==> config.mk <==
export PLATFORM = asap7
export DESIGN_NAME = bcd7seg
export DESIGN_NICKNAME = d
export VERILOG_FILES = /design/src/rtl/lfsr_checker_bcd7seg.sv
export SDC_FILE = /design/constraint.sdc
export NUM_CORES = 1
export LEC_CHECK = 0
export CORE_AREA = 1 1 5.1 5.3
export CORNER = TC
export DETAILED_ROUTE_END_ITERATION = 8
export DIE_AREA = 0 0 6.1 6.3
export DONT_BUFFER_PORTS = 1
export PLACE_DENSITY_LB_ADDON = 0.05
export SLEW_MARGIN = 10
export SYNTH_ARGS = -nofsm -noshare
export SYNTH_HDL_FRONTEND = slang
export SYNTH_SLANG_ARGS = --single-unit
==> constraint.sdc <==
# times in ps, capacitances in fF
create_clock -name vclk -period 540
set_input_delay 162 -clock vclk [all_inputs]
set_output_delay 162 -clock vclk [all_outputs]
set_load 5 [all_outputs]
==> src/rtl/lfsr_checker_bcd7seg.sv <==
// Team hex-to-seven-segment decoder: active-high segments, seg_o = {g,f,e,d,c,b,a}.
// Covers the full 0-F range so it can display raw hex counters.
module bcd7seg (
    input  logic [3:0] hex_i,
    output logic [6:0] seg_o
);

    always_comb begin
        case (hex_i)
            4'h0:    seg_o = 7'h3F;
            4'h1:    seg_o = 7'h06;
            4'h2:    seg_o = 7'h5B;
            4'h3:    seg_o = 7'h4F;
            4'h4:    seg_o = 7'h66;
            4'h5:    seg_o = 7'h6D;
            4'h6:    seg_o = 7'h7D;
            4'h7:    seg_o = 7'h07;
            4'h8:    seg_o = 7'h7F;
            4'h9:    seg_o = 7'h6F;
            4'hA:    seg_o = 7'h77;
            4'hB:    seg_o = 7'h7C;
            4'hC:    seg_o = 7'h39;
            4'hD:    seg_o = 7'h5E;
            4'hE:    seg_o = 7'h79;
            default: seg_o = 7'h71;
        endcase
    end

endmodule

==> impl_metrics.py, run 1 <==
metrics = {
    "global_route": {
        "grt_pass1_vias": 263,
        "grt_pass1_wl_um": 129,
        "grt_max_degree": 13,
        "overflow": 0,
        "grtUsageTotal_pct": 2.517,
    },
    "detailed_routing": {
        "wl_m4_um": 8,
        "routed_wl_um": 84,
        "wl_m3_um": 35,
        "wirelength_m2_um": 37,
        "wl_per_cell_um": 1.355,
        "via_per_inst": 5.097,
        "dr_total_vias": 316,
        "dr.max_layer_used": "M5",
        "drt-initial-drc-count": 0,
        "firstDrtPassIters": 1,
        "ant_nets": 0,
        "drc_errors": 0,
    },
    "sta": {
        "relSlewSlack_pct": 83.44,
        "tightest_slew_ps": 53.00,
        "layout_min_cycle_time_ps": 432.7,
        "finalCritPeriodShare_pct": 80.12,
        "hold_viol_final": 0,
        "setup_viol": 0,
        "timing.fmax_mhz": 2311,
        "setup_tns_ps": 0,
        "rsz0062_at_grt": "false",
        "layout_setup_ws_ps": 107.3,
        "holdWs_ps": 345.3,
        "maxSlewViolCount": 0,
    },
    "worst_setup_path": {
        "cp_max_fo": 12,
        "worstSetupPathType": "input pin to primary output",
        "worstPathArrival_ps": 271,
        "required_ps": 378,
        "startpoint": "hex_i[0]",
        "critPathCaptureType": "primary output",
        "start_kind": "input pin",
    },
    "final_layout": {
        "drive_gt1_share_pct": 37.50,
        "diodes": 0,
        "final_cells": 62,
        "seqCellArea_um2": 0,
        "fin_nets": 38,
        "clock_buffers": 0,
        "n_sequential_cell": 0,
        "syn2layout_area_growth_pct": 11.58,
    },
    "power": {
        "total_power_w": 0.000007238,
        "sw_frac_of_total_pct": 59.22,
        "pwr-share-comb_pct": 100.0,
        "p_clk_share_pct": 0,
        "p_sw_w": 0.000004287,
        "seqPwrFrac_pct": 0,
        "vdd_ir_drop_max_uv": 219.0,
        "internal_power_w": 0.000002949,
        "power_density_nw_per_um2": 1839,
        "p_leak_nw": 2.540,
    },
    "synth": {
        "synth_area_leaders": "OR3x1 (17%), OA211x2 (17%), OR4x1 (14%)",
        "synth_top_area_share_pct": 17.36,
        "synth_most_common_cell": "OR3x1",
        "ys_top_cells_by_count": "OR3x1 (7), OA211x2 (5), OR4x1 (5)",
        "synth_nets": 40,
        "synth_area_um2": 3.528,
        "synth_warnings": 1,
        "synth_cells": 36,
        "avgSynthCellArea_um2": 0.09800,
        "yosys.area.top_type": "OR3x1",
        "synth_cell_type_count": 16,
        "synth-seq-area-share_pct": 0,
    },
    "worst_hold_path": {
        "min_path_type": "input pin to primary output",
        "hp-start": "hex_i[0]",
    },
    "die": {
        "floorplan.initialDensity_pct": 21.51,
        "fp.dieH_um": 6.300,
        "boundaryPins": 11,
        "die_width_um": 6.100,
        "die-area_um2": 38.43,
        "rows": 15,
        "core_um2": 16.40,
    },
    "clock_tree": {
        "cts-resized-gates": 0,
        "postCtsSetupRepairBufs": 0,
        "cts_hold_buf": 0,
    },
    "place": {
        "io_buffers": 0,
        "dp_hpwl_um": 64.10,
        "pre_cts_ws_ps": 108.5,
        "gp_congestion": 0.4613,
        "dp_cells": 62,
    },
    "run_status": {
        "status": "finished, final reports clean",
    },
    "job": {
        "drv_cap": 0,
    },
}
-- layer usage --
layer / global-route usage (%) / vias to the layer above
M7: 0 / -
M6: 0 / 0
M5: 0.4353 / 0
M4: 1.261 / 3
M3: 4.394 / 14
M2: 6.307 / 173
M1: - / 126
-- kinds of logic (layout without fill, tap and decap cells) --
group,count (synthesis),in the layout,synth area share [%]
AOI/OAI and AO/OA,9,9,28.10
buffers and inverters,8,4,19.42
and+or+nand+nor,17,17,44.21
adders and majority gates,1,1,3.719
xor gates and xnor gates,1,1,4.545
-- area by class of cell --
type,count,area [um^2]
Tap cell,30,0.8748
Inverter,4,0.2187
Fill cell,89,12.47
Multi-Input combinational cell,28,2.843
-- stage by stage --
| stage | utilization (%) | area, um^2 |
|---|---|---|
| floorplan | - | 3.528 |
| global placement | 24.00 | 3.937 |
| detailed placement | 24.00 | 3.937 |
| CTS | 24.00 | 3.937 |
| global route | 24.00 | 3.937 |
| finish | 24.00 | 3.937 |
-- worst max-delay path: stages --
cell and delay (ps):
INVx1 17, OR4x1 41, OA211x2 49
-- cells in the final DEF, fill, tap and decap left out --
cell     n
INVx1    2
OA21x2   2
OA211x2  5
INVx2    1
AOI21x1  1
MAJx2    1
NAND2x1  2
XOR2x2   1
OR4x1    5
AO21x1   1
AND3x1   2
AND2x2   1
INVx3    1
OR3x1    7
-- power groups by stage --
stage                     Combinational, W  Sequential (W)  Clock, W
after global routing            0.00000754               0         0
final                           0.00000724               0         0
after global placement          0.00000732               0         0
after CTS                       0.00000735               0         0
after floorplan                 0.00000884               0         0
after detailed placement        0.00000734               0         0
-- path summary, 6_finish.rpt --
path / endpoint / slack [ps] / depth (start not counted)
max: seg_o[1] / 107 / 3
min: seg_o[4] / 345 / 1
Power figures use the tool's default switching activity.
==> run 2: changes to the inputs <==
==> constraint.sdc (replaced) <==
# times in ps, capacitances in fF
create_clock -name vclk -period 445
set_input_delay 133.5 -clock vclk [all_inputs]
set_output_delay 133.5 -clock vclk [all_outputs]
set_load 5 [all_outputs]
==> run 2 against run 1 <==
Final area unchanged. Critical path type unchanged. Sequential share of layout area unchanged. Global-route usage fell by 0.23 points. Die area did not move. Clock-buffer cell count unchanged. Worst hold slack got worse by 57 ps.
==> impl_metrics.py, run 2 (synthesis gave the netlist of run 1 again) <==
metrics = {
    "worst_setup_path": {
        "critPathMostFrequentCell": "OR3x1",
        "start_kind": "input pin",
        "cpPeakStageDelay_ps": 45,
        "worstPathArrival_ps": 242,
        "cp_max_fo": 12,
        "required_ps": 312,
        "critPathCaptureType": "primary output",
        "crit_chain": "OR3x1, OA211x2, OR3x1",
        "worstSetupPathType": "input pin to primary output",
        "critPathSlowestCell": "OR3x1",
    },
    "sta": {
        "finalCritPeriodShare_pct": 84.40,
        "holdWs_ps": 288.7,
        "tightest_slew_ps": 53.28,
        "setup_viol": 0,
        "layout_setup_ws_ps": 69.43,
        "rsz0062_at_grt": "false",
        "hold_viol_final": 0,
        "timing.fmax_mhz": 2663,
        "relSlewSlack_pct": 83.35,
        "maxSlewViolCount": 0,
        "layout_min_cycle_time_ps": 375.6,
        "setup_tns_ps": 0,
    },
    "final_layout": {
        "drive_gt1_share_pct": 37.50,
        "fillers": 85,
        "syn2layout_area_growth_pct": 11.58,
        "seqCellArea_um2": 0,
        "fin_nets": 38,
        "n_sequential_cell": 0,
        "diodes": 0,
        "layout_commonest_cell": "OR3x1",
        "utilization_pct": 24.00,
        "multi_input_area_um2": 2.843,
        "final_cell_mix": "OR3x1 (7), OA211x2 (5), OR4x1 (5)",
        "clock_buffers": 0,
    },
    "detailed_routing": {
        "routed_wl_um": 79,
        "via_per_inst": 5.000,
        "firstDrtPassIters": 2,
        "wl_per_cell_um": 1.274,
        "wl_m3_um": 33,
        "wirelength_m2_um": 30,
        "drc_errors": 0,
        "drt-initial-drc-count": 3,
        "ant_nets": 0,
        "wl_m4_um": 15,
        "dr_total_vias": 310,
    },
    "worst_hold_path": {
        "hold_depth": 1,
        "min_path_type": "input pin to primary output",
    },
    "place": {
        "io_buffers": 0,
        "gp_congestion": 0.4611,
        "pre_cts_ws_ps": 70.39,
        "dp_hpwl_um": 61.40,
    },
    "die": {
        "die-area_um2": 38.43,
        "rows": 15,
        "floorplan.initialDensity_pct": 21.51,
        "fp.dieH_um": 6.300,
        "boundaryPins": 11,
        "die_width_um": 6.100,
        "core_um2": 16.40,
    },
    "global_route": {
        "grtUsageTotal_pct": 2.286,
        "overflow": 0,
        "grt_pass1_wl_um": 121,
        "grt_max_degree": 13,
        "grt_pass1_vias": 258,
    },
    "power": {
        "p_leak_nw": 2.540,
        "power_density_nw_per_um2": 2224,
        "vdd_ir_drop_max_uv": 273.8,
    },
    "clock_tree": {
        "postCtsSetupRepairBufs": 0,
        "cts-resized-gates": 0,
        "cts_hold_buf": 0,
    },
    "job": {
        "drv_cap": 0,
    },
    "run_status": {
        "status": "finished, final reports clean",
    },
}
==> run 2: cell counts in the layout (fill, tap and decap cells not counted) <==
No cell type changed its count.
==> run 2: final cells by class <==
class | instances | area share, %
Multi-Input combinational cell | 28 | 72.22
Tap cell | 30 | 22.22
Inverter | 4 | 5.556
==> run 2: layer usage <==
| layer | vias to the layer above | track usage, % | part of all wire [%] |
|---|---|---|---|
| M7 | - | 0 | 0 |
| M6 | 0 | 0 | 0 |
| M5 | 0 | 0 | 0 |
| M4 | 3 | 2.294 | 19 |
| M3 | 22 | 3.743 | 42 |
| M2 | 159 | 5.392 | 38 |
| M1 | 126 | - | - |
==> run 2: worst paths after layout <==
| check | startpoint | end | slack [ps] |
|---|---|---|---|
| max | hex_i[3] | seg_o[3] | 69 |
| min | hex_i[0] | seg_o[4] | 289 |
==> run 2: report_power, final <==
group	switching (W)	internal [W]
Clock	0	0
Sequential	0	0
Combinational	0.00000517	0.00000358
==> run 2: metrics by stage <==
stage               instances     power, W  instance area [um^2]
global route               62  0.000009091                 3.937
CTS                        62  0.000008894                 3.937
global placement           62  0.000008892                 3.937
finish                     62  0.000008754                 3.937
floorplan                  36   0.00001072                 3.528
detailed placement         62  0.000008886                 3.937
==> run 2: worst max-delay path, delay by kind of cell <==
family,cells,cell delay (ps)
AO/OA/AOI/OAI,1,35
AND/OR/NAND/NOR,2,72
==> run 3: changes to the inputs <==
--- a/config.mk
+++ b/config.mk
@@ -5,6 +5,7 @@
 export SDC_FILE = /design/constraint.sdc
 export NUM_CORES = 1
 export LEC_CHECK = 0
+export ABC_AREA = 1
 export CORE_AREA = 1 1 5.1 5.3
 export CORNER = TC
 export DETAILED_ROUTE_END_ITERATION = 8
==> constraint.sdc (replaced) <==
# times in ps, capacitances in fF
create_clock -name vclk -period 370
set_input_delay 111 -clock vclk [all_inputs]
set_output_delay 111 -clock vclk [all_outputs]
set_load 5 [all_outputs]
==> run 3 against run 2 <==
Setup slack improved by 6.1 ps. Global-route usage increased by 0.44 points. Sequential share of layout area did not move. Synthesized cell count rose by 11%.
==> impl_metrics.py, run 3 <==
metrics = {
    "sta": {
        "setup_tns_ps": 0,
        "rsz0062_at_grt": "false",
        "tightest_slew_ps": 54.14,
        "maxSlewViolCount": 0,
        "layout_min_cycle_time_ps": 294.5,
        "hold_viol_final": 0,
        "relSlewSlack_pct": 83.08,
        "setup_viol": 0,
        "timing.fmax_mhz": 3396,
        "finalCritPeriodShare_pct": 79.58,
    },
    "power": {
        "power_density_nw_per_um2": 2779,
        "p_leak_nw": 2.596,
        "sw_frac_of_total_pct": 67.21,
        "internal_power_w": 0.000004288,
        "p_sw_w": 0.000008795,
        "seqPwrFrac_pct": 0,
        "p_clk_share_pct": 0,
        "vdd_ir_drop_max_uv": 329.3,
        "pwr-share-comb_pct": 100.0,
    },
    "die": {
        "fp.dieH_um": 6.300,
        "die-area_um2": 38.43,
        "boundaryPins": 11,
        "rows": 15,
        "core_um2": 16.40,
        "floorplan.initialDensity_pct": 28.89,
        "die_width_um": 6.100,
    },
    "worst_hold_path": {
        "hp-start": "hex_i[3]",
        "min_path_type": "input pin to primary output",
    },
    "clock_tree": {
        "postCtsSetupRepairBufs": 0,
        "cts-resized-gates": 0,
        "cts_hold_buf": 0,
    },
    "final_layout": {
        "diodes": 0,
        "clock_buffers": 0,
        "utilization_pct": 28.71,
        "n_sequential_cell": 0,
        "fin_nets": 42,
        "drive_gt1_share_pct": 16.67,
        "layout_commonest_cell": "OAI21x1",
        "final_cell_mix": "OAI21x1 (10), AOI21x1 (6), AO21x1 (6), NOR2x1 (3)",
        "syn2layout_area_growth_pct": -0.6259,
        "seqCellArea_um2": 0,
    },
    "worst_setup_path": {
        "cpPeakStageDelay_ps": 31,
        "startpoint": "hex_i[1]",
        "cp_max_fo": 9,
        "worstPathArrival_ps": 183,
        "crit_buf_inv": 0,
        "critPathCaptureType": "primary output",
        "required_ps": 259,
        "crit_chain": "XOR2x2, AOI21x1, OAI21x1",
        "worstSetupPathType": "input pin to primary output",
        "crit_family": "compound AO/OA/AOI/OAI gates",
        "start_kind": "input pin",
        "critPathSlowestCell": "XOR2x2",
    },
    "global_route": {
        "grt_max_degree": 15,
        "grtUsageTotal_pct": 2.729,
        "grt_pass1_wl_um": 142,
        "grt_pass1_vias": 300,
        "overflow": 0,
    },
    "detailed_routing": {
        "via_per_inst": 5.076,
        "drt-initial-drc-count": 1,
        "ant_nets": 0,
        "drc_errors": 0,
        "wl_per_cell_um": 1.288,
        "firstDrtPassIters": 2,
        "routed_wl_um": 85,
        "dr_total_vias": 335,
    },
    "synth": {
        "synth_warnings": 1,
        "synth_cell_type_count": 15,
        "synth_most_common_cell": "OAI21x1",
        "synth_top_area_share_pct": 24.62,
        "ys_top_cells_by_count": "OAI21x1 (10), AO21x1 (6), AOI21x1 (6)",
        "synth_area_um2": 4.739,
        "avgSynthCellArea_um2": 0.1185,
        "synth_area_leaders": "OAI21x1 (25%), BUFx12f (17%), AOI21x1 (15%)",
        "synth_cells": 40,
        "synth_nets": 44,
        "synth-seq-area-share_pct": 0,
        "yosys.area.top_type": "OAI21x1",
    },
    "run_status": {
        "status": "finished, final reports clean",
    },
    "job": {
        "drv_cap": 0,
    },
    "place": {
        "gp_congestion": 0.4651,
        "io_buffers": 0,
        "dp_hpwl_um": 69.90,
    },
}
[run 3: cells by family after synthesis]
kind of cell	synth area share, %
AOI/OAI and AO/OA	50.46
and+or+nand+nor	17.23
xor gates and xnor gates	7.077
buffers and inverters	25.23
[run 3: stage by stage]
stage | area, um^2 | total power (W) | hold slack, ps | setup WS [ps] | cells
final | 4.709 | 0.00001309 | 241.9 | 75.55 | 66
after global routing | 4.709 | 0.00001375 | 243.1 | 68.79 | 66
after CTS | 4.709 | 0.00001328 | 242.4 | 75.32 | 66
after detailed placement | 4.709 | 0.00001328 | 242.4 | 75.32 | 66
after global placement | 4.709 | 0.00001317 | 242.4 | 75.66 | 66
after floorplan | 4.739 | 0.00001723 | 255.2 | 58.19 | 40
[run 3: final cells by class]
class / instances / area, um^2
Tap cell: 30 / 0.8748
Multi-Input combinational cell: 32 / 3.543
Fill cell: 90 / 11.69
Inverter: 4 / 0.2916
[run 3: power groups by stage]
stage / Sequential, W / Clock (W) / Combinational (W)
final: 0 / 0 / 0.0000131
after global placement: 0 / 0 / 0.0000132
after detailed placement: 0 / 0 / 0.0000133
after CTS: 0 / 0 / 0.0000133
after global routing: 0 / 0 / 0.0000137
after floorplan: 0 / 0 / 0.0000172
[run 3: layer usage]
metal	vias up	GRT usage (%)	wire length, um	part of all wire, %
M5	0	0.2176	1	1.2
M4	3	1.261	12	14
M1	126	-	-	-
M6	0	0	0	0
M3	24	4.719	38	45
M2	182	7.230	33	39
M7	-	0	0	0
[run 3: path summary, 6_finish.rpt]
path | end | slack [ps] | cells past startpoint
setup / recovery | seg_o[3] | 76 | 3
hold / removal | seg_o[3] | 242 | 1
